--- src/rtl/wb_pkg.sv ---
// -----------------------------------------------------------------------------
// wb_pkg
// Shared encodings for the writeback stage: result-source select values,
// load-type codes and the writeback FSM state type.
// -----------------------------------------------------------------------------
package wb_pkg;

  // Result source select (in_wb_sel). 2'b11 also selects the ALU result.
  localparam logic [1:0] WB_SEL_ALU = 2'b00;
  localparam logic [1:0] WB_SEL_MEM = 2'b01;
  localparam logic [1:0] WB_SEL_PC4 = 2'b10;

  // Load type (in_load_type). 3'b111 is treated as a full-width load.
  localparam logic [2:0] LOAD_LB  = 3'b000;
  localparam logic [2:0] LOAD_LH  = 3'b001;
  localparam logic [2:0] LOAD_LW  = 3'b010;
  localparam logic [2:0] LOAD_LD  = 3'b011;
  localparam logic [2:0] LOAD_LBU = 3'b100;
  localparam logic [2:0] LOAD_LHU = 3'b101;
  localparam logic [2:0] LOAD_LWU = 3'b110;

  typedef enum logic {
    IDLE     = 1'b0,
    WAIT_MEM = 1'b1
  } wb_state_e;

endpackage

--- src/rtl/wb_stage_pipe_load_extract.sv ---
// -----------------------------------------------------------------------------
// load_extract
// Combinational lane selection and sign/zero extension of a memory read word.
//
// Ports:
//   data_i      [DATA_W-1:0]  raw memory read data
//   load_type_i [2:0]         load type code (wb_pkg LOAD_*)
//   byte_off_i  [OFF_W-1:0]   low address bits of the load
//   data_o      [DATA_W-1:0]  extracted, extended value
// -----------------------------------------------------------------------------
module load_extract
  import wb_pkg::*;
#(
  parameter int DATA_W = 32,
  parameter int OFF_W  = $clog2(DATA_W / 8)
) (
  input  logic [DATA_W-1:0] data_i,
  input  logic [2:0]        load_type_i,
  input  logic [OFF_W-1:0]  byte_off_i,
  output logic [DATA_W-1:0] data_o
);

  logic [OFF_W-1:0]  lane_off;
  logic [DATA_W-1:0] lane_data;

  always_comb begin
    // Round the offset down to the access size; full-width loads use lane 0.
    // With DATA_W=32 the word mask clears every offset bit, so LW/LWU return
    // the whole word.
    lane_off = '0;
    case (load_type_i)
      LOAD_LB, LOAD_LBU: lane_off = byte_off_i;
      LOAD_LH, LOAD_LHU: lane_off = byte_off_i & ~OFF_W'(1);
      LOAD_LW, LOAD_LWU: lane_off = byte_off_i & ~OFF_W'(3);
      default:           lane_off = '0;
    endcase
  end

  assign lane_data = data_i >> {lane_off, 3'b000};

  always_comb begin
    data_o = data_i;
    // Size casts of signed operands sign-extend; of unsigned ones zero-fill.
    case (load_type_i)
      LOAD_LB:  data_o = DATA_W'($signed(lane_data[7:0]));
      LOAD_LH:  data_o = DATA_W'($signed(lane_data[15:0]));
      LOAD_LW:  data_o = DATA_W'($signed(lane_data[31:0]));
      LOAD_LBU: data_o = DATA_W'(lane_data[7:0]);
      LOAD_LHU: data_o = DATA_W'(lane_data[15:0]);
      LOAD_LWU: data_o = DATA_W'(lane_data[31:0]);
      LOAD_LD:  data_o = data_i;
      default:  data_o = data_i;
    endcase
  end

endmodule

--- src/rtl/wb_stage_pipe.sv ---
// -----------------------------------------------------------------------------
// wb_stage_pipe
// Registered writeback stage: MEM/WB pipeline register, result selection and
// load-data extraction. Emits one single-cycle register-file write per
// committed instruction; write_data/write_reg_out hold between writes.
//
//   state    | meaning
//   ---------+-----------------------------------------------------------
//   IDLE     | ready to accept; non-loads commit on the next cycle
//   WAIT_MEM | load accepted, waiting for mem_rvalid (flush aborts it)
//
// Ports:
//   clk, rst             clock, asynchronous active-high reset
//   in_valid / in_ready  MEM-side handshake (in_ready high in IDLE)
//   in_alu_result        ALU result
//   in_pc_plus4          link value
//   in_write_reg         destination register
//   in_reg_write         instruction writes a register
//   in_wb_sel            result source (00 ALU, 01 MEM, 10 PC+4, 11 ALU)
//   in_load_type         load type (wb_pkg LOAD_*)
//   in_byte_off          load address low bits
//   mem_rvalid/mem_rdata memory read response
//   flush                kill pending or incoming instruction
//   write_data           register-file write data
//   write_reg_out        register-file write address
//   reg_write_out        register-file write enable (one-cycle pulse)
//   busy                 a load is waiting for memory
// -----------------------------------------------------------------------------
module wb_stage_pipe
  import wb_pkg::*;
#(
  parameter int DATA_W      = 32,
  parameter int REG_ADDR_W  = 5,
  parameter int ZERO_REG_EN = 1,
  parameter int OFF_W       = $clog2(DATA_W / 8)
) (
  input  logic                  clk,
  input  logic                  rst,
  input  logic                  in_valid,
  output logic                  in_ready,
  input  logic [DATA_W-1:0]     in_alu_result,
  input  logic [DATA_W-1:0]     in_pc_plus4,
  input  logic [REG_ADDR_W-1:0] in_write_reg,
  input  logic                  in_reg_write,
  input  logic [1:0]            in_wb_sel,
  input  logic [2:0]            in_load_type,
  input  logic [OFF_W-1:0]      in_byte_off,
  input  logic                  mem_rvalid,
  input  logic [DATA_W-1:0]     mem_rdata,
  input  logic                  flush,
  output logic [DATA_W-1:0]     write_data,
  output logic [REG_ADDR_W-1:0] write_reg_out,
  output logic                  reg_write_out,
  output logic                  busy
);

  wb_state_e state_q, state_d;

  // Holding registers for a load in flight.
  logic [REG_ADDR_W-1:0] write_reg_q;
  logic                  reg_write_q;
  logic [2:0]            load_type_q;
  logic [OFF_W-1:0]      byte_off_q;

  logic [DATA_W-1:0]     write_data_q,    write_data_d;
  logic [REG_ADDR_W-1:0] write_reg_out_q, write_reg_out_d;
  logic                  reg_write_out_q, reg_write_out_d;

  logic                  accept;
  logic                  capture_en;
  logic [DATA_W-1:0]     sel_data;
  logic [DATA_W-1:0]     load_data;

  function automatic logic wr_allowed(input logic [REG_ADDR_W-1:0] rd,
                                      input logic                  we);
    return we && !((ZERO_REG_EN != 0) && (rd == '0));
  endfunction

  assign in_ready = (state_q == IDLE);
  assign busy     = (state_q == WAIT_MEM);
  assign accept   = in_valid && in_ready && !flush;

  always_comb begin
    sel_data = in_alu_result;
    case (in_wb_sel)
      WB_SEL_ALU: sel_data = in_alu_result;
      WB_SEL_PC4: sel_data = in_pc_plus4;
      default:    sel_data = in_alu_result;
    endcase
  end

  load_extract #(
    .DATA_W (DATA_W),
    .OFF_W  (OFF_W)
  ) u_load_extract (
    .data_i      (mem_rdata),
    .load_type_i (load_type_q),
    .byte_off_i  (byte_off_q),
    .data_o      (load_data)
  );

  // Data and address only move when a write actually fires, so they hold
  // their last committed value whenever reg_write_out is low.
  always_comb begin
    state_d         = state_q;
    write_data_d    = write_data_q;
    write_reg_out_d = write_reg_out_q;
    reg_write_out_d = 1'b0;
    capture_en      = 1'b0;
    case (state_q)
      IDLE: begin
        if (accept) begin
          if (in_wb_sel == WB_SEL_MEM) begin
            // Response is only looked at from the next cycle on.
            capture_en = 1'b1;
            state_d    = WAIT_MEM;
          end else if (wr_allowed(in_write_reg, in_reg_write)) begin
            write_data_d    = sel_data;
            write_reg_out_d = in_write_reg;
            reg_write_out_d = 1'b1;
          end
        end
      end
      WAIT_MEM: begin
        if (flush) begin
          state_d = IDLE;
        end else if (mem_rvalid) begin
          state_d = IDLE;
          if (wr_allowed(write_reg_q, reg_write_q)) begin
            write_data_d    = load_data;
            write_reg_out_d = write_reg_q;
            reg_write_out_d = 1'b1;
          end
        end
      end
      default: state_d = IDLE;
    endcase
  end

  always_ff @(posedge clk or posedge rst) begin
    if (rst) begin
      state_q         <= IDLE;
      write_data_q    <= '0;
      write_reg_out_q <= '0;
      reg_write_out_q <= 1'b0;
    end else begin
      state_q         <= state_d;
      write_data_q    <= write_data_d;
      write_reg_out_q <= write_reg_out_d;
      reg_write_out_q <= reg_write_out_d;
    end
  end

  always_ff @(posedge clk or posedge rst) begin
    if (rst) begin
      write_reg_q <= '0;
      reg_write_q <= 1'b0;
      load_type_q <= '0;
      byte_off_q  <= '0;
    end else if (capture_en) begin
      write_reg_q <= in_write_reg;
      reg_write_q <= in_reg_write;
      load_type_q <= in_load_type;
      byte_off_q  <= in_byte_off;
    end
  end

  assign write_data    = write_data_q;
  assign write_reg_out = write_reg_out_q;
  assign reg_write_out = reg_write_out_q;

endmodule

--- config.mk ---
export PLATFORM = asap7
export DESIGN_NAME = wb_stage_pipe
export DESIGN_NICKNAME = d
export VERILOG_FILES = /design/src/rtl/wb_pkg.sv /design/src/rtl/wb_stage_pipe_load_extract.sv /design/src/rtl/wb_stage_pipe.sv
export SDC_FILE = /design/constraint.sdc
export NUM_CORES = 1
export LEC_CHECK = 0
export ABC_CLOCK_PERIOD_IN_PS = 1036
export BUFFER_PORTS_ARGS = -buffer_cell BUFx2_ASAP7_75t_R
export CAP_MARGIN = 5
export CORE_MARGIN = 1.5
export CORE_UTILIZATION = 33
export CORNER = WC
export CTS_CLUSTER_DIAMETER = 20
export DETAILED_ROUTE_END_ITERATION = 16
export GPL_TIMING_DRIVEN = 0
export SKIP_CTS_REPAIR_TIMING = 1
export SYNTH_ARGS = -nofsm -noshare
export SYNTH_HDL_FRONTEND = slang
export SYNTH_HIERARCHICAL = 1
export SYNTH_MINIMUM_KEEP_SIZE = 0
export SYNTH_SLANG_ARGS = --single-unit
--- constraint.sdc ---
# times in ps, capacitances in fF
create_clock -name clk -period 1036 [get_ports clk]
set_input_delay 103.6 -clock clk [delete_from_list [all_inputs] [get_ports clk]]
set_output_delay 103.6 -clock clk [all_outputs]
set_load 1 [all_outputs]
==> impl_metrics.env, run 1 <==
export IMPL_via_per_inst=6.780
export IMPL_yosys_warnings=33
export IMPL_ioPinCount=154
export IMPL_h_tree_depth=2
export IMPL_clk_path_buf_depth=2
export IMPL_hold_start="mem_rvalid"
export IMPL_critPathKind="flip-flop to flip-flop"
export IMPL_clock_skew_ps=7.565
export IMPL_hpwl_um=1417
export IMPL_syn_area_per_cell_sq_um=0.1244
export IMPL_drt_iter0_drc=125
export IMPL_start_util_pct=33.50
export IMPL_hp_class="input pin to flip-flop"
export IMPL_grt_max_degree=21
export IMPL_nets=763
export IMPL_grt_overflow_total=0
export IMPL_required_ps=1097
export IMPL_die_x_um=15.87
export IMPL_path_max_fanout=10
export IMPL_dr_pass1_iters=4
export IMPL_area_growth_pct=31.84
export IMPL_ys_ff_latch=50
export IMPL_slew_headroom_pct=62.26
export IMPL_dpl_instance_area_sq_um=71.14
export IMPL_diodes=0
export IMPL_p_total_uw=157.5
export IMPL_powerDensity_nw_per_um2=2187
export IMPL_die_area_sq_um=251.7
export IMPL_fmax_ghz=1.900
export IMPL_cp_end_kind="flip-flop"
export IMPL_fillers=900
export IMPL_yosysTopAreaCell="DFFASRHQNx1"
export IMPL_rsz0062_at_grt="no"
export IMPL_regToRegStartpoint="load_type_q[1]$_DFFE_PP0P_"
export IMPL_fp_dieH_um=15.87
export IMPL_final_setup_tns_ps=0
export IMPL_grt_pass1_wl_um=2514
export IMPL_status="finished, final reports clean"
export IMPL_cts_sinks=50
export IMPL_rows=47
export IMPL_finalCritPeriodShare_pct=50.80
export IMPL_report_final_slew_viol_count=0
export IMPL_whs_ps=24.04
export IMPL_r2r_end="write_data[1]$_DFFE_PP0P_"
export IMPL_syn_inst=439
export IMPL_syn_cell_area_sq_um=54.63
export IMPL_grt_pass1_vias=4760
export IMPL_fin_util_pct=44.16
export IMPL_ir_drop_uv=604.4
export IMPL_vias=5044
export IMPL_portBuffers=152
export IMPL_p_leak_nw=777.8
export IMPL_clock_latency_ps=87
export IMPL_min_to="busy$_DFF_PP0_"
export IMPL_synth_cell_types=28
export IMPL_yosysSeqAreaShare_pct=34.69
export IMPL_max_cap_viol_count=0
export IMPL_drc_errors=0
export IMPL_gp_congestion=0.5838
export IMPL_layout_drive_gt1_share_pct=48.77
export IMPL_hold_violations=0
export IMPL_setup_viol=0
export IMPL_timing_reg2reg_worst_path_depth=9
export IMPL_synth_top_area_share_pct=34.69
export IMPL_wl_per_cell_um=2.272
export IMPL_clk_pin_slew_ps=47
export IMPL_timing_final_ws_setup_ps=509.7
export IMPL_hold_path_cell_count=2
export IMPL_tightest_slew_ps=120.8
export IMPL_synth_area_top_cells="DFFASRHQNx1 35%, AO21x1 14%, OA211x2 8.5%"
export IMPL_dp_cells=736
export IMPL_clock_root_buffer="BUFx4"
export IMPL_ant_nets=0
export IMPL_cp_start_kind="flip-flop"
export IMPL_fin_area_sq_um=72.03
export IMPL_dp_slack_ps=517.9
export IMPL_grt_use_total_pct=7.997
export IMPL_arrival_ps=587
export IMPL_fin_crit_ps=526.3
export IMPL_reg2reg_slack_ps=510
export IMPL_cts_tree="done"
export IMPL_finalNonFillerCells=744
export IMPL_fp_coreArea_sq_um=163.1
export IMPL_drt_total_wl_um=1690
export IMPL_cts_buffers_inserted=5
[kinds of logic after synthesis]
group,synth area share [%]
AOI/OAI and AO/OA,35.41
and+or+nand+nor,18.92
buffers and inverters,10.89
DFF,34.69
other,0.08006
[area by class of cell]
class                           instances  area (sq um)  share of cell area [%]
Timing Repair Buffer                  154         11.61                   16.11
Clock buffer                            6        0.6853                  0.9514
Buffer                                 40         3.514                   4.879
Tie cell                               50         2.187                   3.036
Tap cell                               94         2.741                   3.806
Multi-Input combinational cell        294         29.68                   41.21
Clock inverter                          2        0.2041                  0.2834
Sequential cell                        50         18.95                   26.32
Inverter                               54         2.449                   3.401
[power by group]
part	leakage [nW]	total [mW]	switching [mW]	internal (mW)
registers	118	0.0572	0.00419	0.0529
logic	645	0.0745	0.0344	0.0394
clock network	15.1	0.0259	0.0154	0.0104
total	778	0.158	0.0540	0.103
[layout by cell type, fill, tap and decap left out, types with 3 or more instances in the layout]
cell type and n:
AND2x2 3, AND3x1 49, AO211x2 6, AO21x1 90, AO221x1 16, BUFx12f 3, BUFx2 183, BUFx3 3
BUFx4 5, BUFx6f 5, DFFASRHQNx1 50, INVx1 49, INVx2 4, NAND2x1 18, OA211x2 40, OA21x2 17
OA22x2 6, OR2x2 35, OR3x1 6, TIEHIx1 50
[cells in the mapped netlist, drive strengths merged]
cell type / number
AND3: 49
TIEHI: 1
AOI21: 1
NOR2: 1
AND2: 3
AO31: 1
OA211: 40
AND5: 1
OA22: 6
OAI21: 1
DFFASRHQN: 50
OA21: 17
AO221: 16
INV: 54
OR5: 1
AND4: 1
AO211: 6
OR2: 35
AO21: 90
BUF: 40
NAND2: 19
OR3: 6
[worst max-delay path by stage]
stage / slack (ps) / start / endpoint
finish: 510 / load_type_q[1]$_DFFE_PP0P_ / write_data[1]$_DFFE_PP0P_
global route: 485 / load_type_q[1]$_DFFE_PP0P_ / write_data[1]$_DFFE_PP0P_
CTS: 513 / load_type_q[1]$_DFFE_PP0P_ / write_data[1]$_DFFE_PP0P_
detailed placement: 518 / load_type_q[1]$_DFFE_PP0P_ / write_data[19]$_DFFE_PP0P_
global placement: 521 / load_type_q[1]$_DFFE_PP0P_ / write_data[19]$_DFFE_PP0P_
floorplan: 547 / load_type_q[1]$_DFFE_PP0P_ / write_data[18]$_DFFE_PP0P_
[registers in the layout (all words and copies together) (netlist names)]
| signal | cells |
|---|---|
| load_type_q | 3 |
| reg_write_out | 1 |
| busy | 1 |
| write_data | 32 |
| reg_write_q | 1 |
| write_reg_q | 5 |
| byte_off_q | 2 |
| write_reg_out | 5 |
[critical path: stages, from the launching register on]
cell         delay [ps]
DFFASRHQNx1         105
INVx1                53
INVx2                45
NAND2x1              68
BUFx2                70
AO21x1               39
OA22x2               32
OR2x2                25
OA211x2              37
AO21x1               25
[routing by layer]
layer  vias up  track usage, %  routed length, um
M1        1917               -                  -
M7           -               0                  0
M3         381           14.83                724
M5           2           3.188                115
M2        2655           17.52                627
M4          89           3.834                222
M6           0               0                  0
Power figures use the tool's default switching activity.
==> run 2, diff against run 1 <==
Settings changed: ABC_CLOCK_PERIOD_IN_PS 1036 to 520.
Clock period 1036 ps to 520 ps, I/O delays scaled along.
==> run 2 against run 1 <==
Compared with the run above: setup slack got worse by 490 ps; total power is 100% higher; cell count up 2.0%; routed wire length increased by 0.24%; combinational power grew 100%; first-iteration DRC count increased by 7.2%; flip-flop and latch count stayed put; sequential power grew 99%.
==> impl_metrics.env, run 2 (synthesis results as in run 1) <==
export IMPL_diodes=0
export IMPL_drt_total_wl_um=1694
export IMPL_fin_crit_ps=504.5
export IMPL_fmax_ghz=1.982
export IMPL_grt_use_total_pct=7.997
export IMPL_p_leak_nw=794.1
export IMPL_drt_iter0_drc=134
export IMPL_ioPinCount=154
export IMPL_critPathKind="flip-flop to flip-flop"
export IMPL_grt_pass1_wl_um=2514
export IMPL_hold_violations=0
export IMPL_largest_register_ffs=32
export IMPL_cp_startpoint="byte_off_q[1]$_DFFE_PP0P_"
export IMPL_via_per_inst=6.764
export IMPL_h_tree_depth=2
export IMPL_dr_pass1_iters=4
export IMPL_cts_buffers_inserted=5
export IMPL_ant_nets=0
export IMPL_grt_pass1_vias=4760
export IMPL_hp_class="input pin to async pin"
export IMPL_vias=5134
export IMPL_slew_headroom_pct=62.10
export IMPL_die_area_sq_um=251.7
export IMPL_clock_latency_ps=88
export IMPL_regToRegStartpoint="byte_off_q[1]$_DFFE_PP0P_"
export IMPL_finalNonFillerCells=759
export IMPL_clock_root_buffer="BUFx4"
export IMPL_nets=778
export IMPL_slowest_stage="DFFASRHQNx1"
export IMPL_grt_max_degree=21
export IMPL_clk_path_buf_depth=2
export IMPL_status="finished, final reports clean"
export IMPL_final_setup_tns_ps=0
export IMPL_cpPeakStageDelay_ps=105
export IMPL_portBuffers=152
export IMPL_setup_viol=0
export IMPL_dp_slack_ps=1.922
export IMPL_fp_coreArea_sq_um=163.1
export IMPL_rows=47
export IMPL_cp_end_kind="flip-flop"
export IMPL_timing_final_ws_setup_ps=15.50
export IMPL_critPathCapture="write_data[16]$_DFFE_PP0P_"
export IMPL_drc_errors=0
export IMPL_finalCritPeriodShare_pct=97.02
export IMPL_final_common_cell="BUFx2"
export IMPL_report_final_slew_viol_count=0
export IMPL_cp_start_kind="flip-flop"
export IMPL_area_growth_pct=34.00
export IMPL_required_ps=606
export IMPL_reg2reg_slack_ps=16
export IMPL_dp_cells=736
export IMPL_powerDensity_nw_per_um2=4304
export IMPL_worstPathCellList="INVx1, BUFx6f, INVx3, OA21x2, OA211x2, BUFx6f, AO221x1, OR2x2, OA211x2, AO21x1"
export IMPL_grt_overflow_total=0
export IMPL_max_cap_viol_count=0
export IMPL_clk_pin_slew_ps=46
export IMPL_fp_dieH_um=15.87
export IMPL_die_x_um=15.87
export IMPL_tightest_slew_ps=121.3
export IMPL_cts_tree="done"
export IMPL_final_cell_mix="198 x BUFx2, 90 x AO21x1, 50 x DFFASRHQNx1, 50 x TIEHIx1, 49 x AND3x1"
export IMPL_r2r_end="write_data[16]$_DFFE_PP0P_"
export IMPL_hpwl_um=1417
export IMPL_rsz0062_at_grt="no"
export IMPL_wl_per_cell_um=2.232
export IMPL_cts_sinks=50
export IMPL_fillers=904
export IMPL_path_max_fanout=10
export IMPL_clock_skew_ps=7.439
export IMPL_layout_drive_gt1_share_pct=50.38
export IMPL_timing_reg2reg_worst_path_depth=10
export IMPL_gp_congestion=0.5838
export IMPL_ir_drop_uv=1212
export IMPL_start_util_pct=33.50
export IMPL_arrival_ps=591
run 2: cell types whose count changed in the layout (fill, tap and decap cells not counted), sizes merged:
cell	change
BUF	+15
run 2: worst min path at each step:
stage | cells after the start | to | from
after floorplan | 1 | busy$_DFF_PP0_ | mem_rvalid
after global placement | 2 | busy$_DFF_PP0_ | mem_rvalid
after detailed placement | 2 | busy$_DFF_PP0_ | mem_rvalid
after CTS | 2 | busy$_DFF_PP0_ | mem_rvalid
after global routing | 3 | write_reg_out[3]$_DFFE_PP0P_ | rst
final | 3 | write_reg_out[3]$_DFFE_PP0P_ | rst
run 2: per-layer routing:
metal / wire (um) / track usage, % / up-vias
M7: 0 / 0 / -
M6: 0 / 0 / 0
M5: 111 / 3.188 / 4
M4: 232 / 3.834 / 86
M3: 727 / 14.83 / 406
M2: 621 / 17.52 / 2691
M1: - / - / 1947
run 2: power by group:
group          internal [mW]  switching (mW)  leakage (nW)  total [mW]
clock                 0.0207          0.0307          15.1      0.0514
combinational         0.0798          0.0691           661       0.150
sequential             0.105         0.00851           118       0.114
run 2: worst max-delay path, delay by kind of cell (launching register included):
kind / cells / cell delay [ps]
DFF: 1 / 105
AOI/OAI and AO/OA: 5 / 243
buffers and inverters: 4 / 117
and+or+nand+nor: 1 / 38
run 2: layout make-up:
cell class / count / area (sq um) / area share [%]
multi-input cells: 294 / 29.74 / 40.63
flip-flops and latches: 50 / 18.95 / 25.89
repair buffers: 169 / 12.70 / 17.35
plain buffers: 40 / 3.514 / 4.800
well taps: 94 / 2.741 / 3.744
inverters: 54 / 2.479 / 3.386
tie cells: 50 / 2.187 / 2.987
clock buffers: 6 / 0.6853 / 0.9361
clock inverters: 2 / 0.2041 / 0.2788
run 2: through the flow:
stage          area, sq um  power (mW)  hold WS (ps)  utilization [%]
4_1_cts              72.03      0.3149        -28.25            44.16
3_5_place_dp         71.14      0.2642         74.37            43.62
3_3_place_gp         70.60      0.2625         73.89            43.29
2_1_floorplan        56.77      0.2177         44.05                -
5_1_grt              73.21      0.3287        0.7752            44.89
6_report             73.21      0.3151         3.723            44.89
==> run 3, diff against run 2 <==
Settings changed: CORE_MARGIN 1.5 to 2, PLACE_DENSITY set to 0.59.
==> run 3 against run 2 <==
Compared with the run above: maximum frequency about the same; hold slack gained 5.5 ps; clock power up 2%; largest cell class unchanged; largest power group unchanged; critical endpoint unchanged; final area barely moved; total power increased by 0.56%; combinational power about the same; global-route usage fell by 0.58 points.
==> impl_metrics.env, run 3 (synthesis results as in run 1) <==
export IMPL_fin_crit_ps=504.3
export IMPL_nets=779
export IMPL_diodes=0
export IMPL_drt_total_wl_um=1803
export IMPL_pwr_share_seq_pct=36.0
export IMPL_clk_path_buf_depth=2
export IMPL_switchingPower_uw=108.0
export IMPL_ioPinCount=154
export IMPL_critPathBufInv=2
export IMPL_critPathKind="flip-flop to flip-flop"
export IMPL_cpPeakStageDelay_ps=112
export IMPL_vias=5113
export IMPL_hp_class="input pin to async pin"
export IMPL_slowest_stage="DFFASRHQNx1"
export IMPL_rows=47
export IMPL_rsz0062_at_grt="no"
export IMPL_portBuffers=152
export IMPL_crit_top_cell="OA211x2"
export IMPL_fin_area_sq_um=73.16
export IMPL_cp_end_kind="flip-flop"
export IMPL_cts_tree="done"
export IMPL_dpl_instance_area_sq_um=70.95
export IMPL_dr_pass1_iters=4
export IMPL_p_leak_nw=792.7
export IMPL_slew_headroom_pct=61.16
export IMPL_setup_viol=0
export IMPL_wl_per_cell_um=2.372
export IMPL_grt_use_total_pct=7.417
export IMPL_h_tree_depth=2
export IMPL_fillers=926
export IMPL_p_clk_share_pct=16.6
export IMPL_internal_power_uw=208.0
export IMPL_clock_latency_ps=89
export IMPL_powerDensity_nw_per_um2=4331
export IMPL_max_cap_viol_count=0
export IMPL_required_ps=606
export IMPL_finalCritPeriodShare_pct=96.97
export IMPL_ir_drop_uv=1273
export IMPL_clock_skew_ps=7.960
export IMPL_fp_dieH_um=16.87
export IMPL_via_per_inst=6.728
export IMPL_die_area_sq_um=284.5
export IMPL_report_final_slew_viol_count=0
export IMPL_final_common_cell="BUFx2"
export IMPL_gp_congestion=0.5895
export IMPL_path_max_fanout=10
export IMPL_clock_root_buffer="BUFx4"
export IMPL_grt_pass1_wl_um=2629
export IMPL_cts_buffers_inserted=5
export IMPL_grt_overflow_total=0
export IMPL_cts_sinks=50
export IMPL_fp_coreArea_sq_um=162.4
export IMPL_clk_pin_slew_ps=45
export IMPL_status="finished, final reports clean"
export IMPL_tightest_slew_ps=124.3
export IMPL_whs_ps=9.179
export IMPL_drt_iter0_drc=179
export IMPL_grt_max_degree=30
export IMPL_cp_start_kind="flip-flop"
export IMPL_final_cell_mix="201 x BUFx2, 90 x AO21x1, 50 x DFFASRHQNx1, 50 x TIEHIx1, 49 x AND3x1"
export IMPL_start_util_pct=33.64
export IMPL_arrival_ps=590
export IMPL_grt_pass1_vias=4675
export IMPL_ant_nets=0
export IMPL_largest_register_ffs=32
export IMPL_layout_drive_gt1_share_pct=50.45
export IMPL_critPathTopFamily="compound AO/OA/AOI/OAI gates"
export IMPL_swShare_pct=34.10
export IMPL_die_x_um=16.87
export IMPL_hpwl_um=1487
export IMPL_fmax_ghz=1.983
export IMPL_worstPathCellList="INVx2, NOR2x2, AND2x2, OA211x2, BUFx6f, AO221x1, OR2x2, OA211x2, AO21x1"
export IMPL_drc_errors=0
export IMPL_pwr_share_comb_pct=47.5
export IMPL_area_growth_pct=33.92
export IMPL_hold_violations=0
run 3: layout make-up:
class	count	area, sq um	share of cell area, %
multi-input combinational	294	29.74	40.65
sequential	50	18.95	25.91
timing repair buffer	170	12.64	17.28
buffer	40	3.514	4.803
tap	94	2.741	3.747
inverter	54	2.493	3.408
tie	50	2.187	2.989
clock buffer	7	0.7873	1.076
clock inverter	1	0.1021	0.1395
run 3: per-stage QoR:
stage / power (mW) / setup TNS (ps) / worst slack, ps / cells / utilization, %
6_report: 0.3169 / 0 / 15.74 / 760 / 45.05
5_1_grt: 0.3310 / 0 / 0.7649 / 760 / 45.05
4_1_cts: 0.3168 / -6.677 / -1.828 / 743 / 44.23
3_5_place_dp: 0.2646 / 0 / 1.800 / 735 / 43.68
3_3_place_gp: 0.2634 / 0 / 2.920 / 734 / 43.47
2_1_floorplan: 0.2177 / 0 / 31.21 / 488 / -
run 3: final timing paths:
| path | cells past startpoint | slack [ps] | end | from |
|---|---|---|---|---|
| setup reg to reg | 9 | 16 | write_data[16]$_DFFE_PP0P_ | load_type_q[0]$_DFFE_PP0P_ |
| min in group clk | 3 | 18 | load_type_q[2]$_DFFE_PP0P_ | in_load_type[2] |
| max in group asynchronous | 4 | 405 | write_data[23]$_DFFE_PP0P_ | rst |
| hold / removal | 3 | 9 | write_data[9]$_DFFE_PP0P_ | rst |
| hold reg to reg | 2 | 101 | write_data[12]$_DFFE_PP0P_ | write_data[12]$_DFFE_PP0P_ |
| setup / recovery | 9 | 16 | write_data[16]$_DFFE_PP0P_ | load_type_q[0]$_DFFE_PP0P_ |
run 3: routing by layer:
layer | global-route usage, % | wire (um)
M7 | 0 | 0
M6 | 0 | 0
M5 | 3.466 | 125
M4 | 5.046 | 269
M3 | 12.71 | 738
M2 | 15.58 | 670
run 3: worst min-delay path: cells and delay by family:
family                 cells  cell delay [ps]
buffers and inverters      3               95
run 3: power groups by stage:
| stage | logic, mW | clock network, mW | registers, mW |
|---|---|---|---|
| after floorplan | 0.102 | 0 | 0.116 |
| after global placement | 0.147 | 0 | 0.117 |
| after detailed placement | 0.148 | 0 | 0.117 |
| after CTS | 0.149 | 0.0538 | 0.114 |
| after global routing | 0.159 | 0.0566 | 0.115 |
| final | 0.150 | 0.0525 | 0.114 |
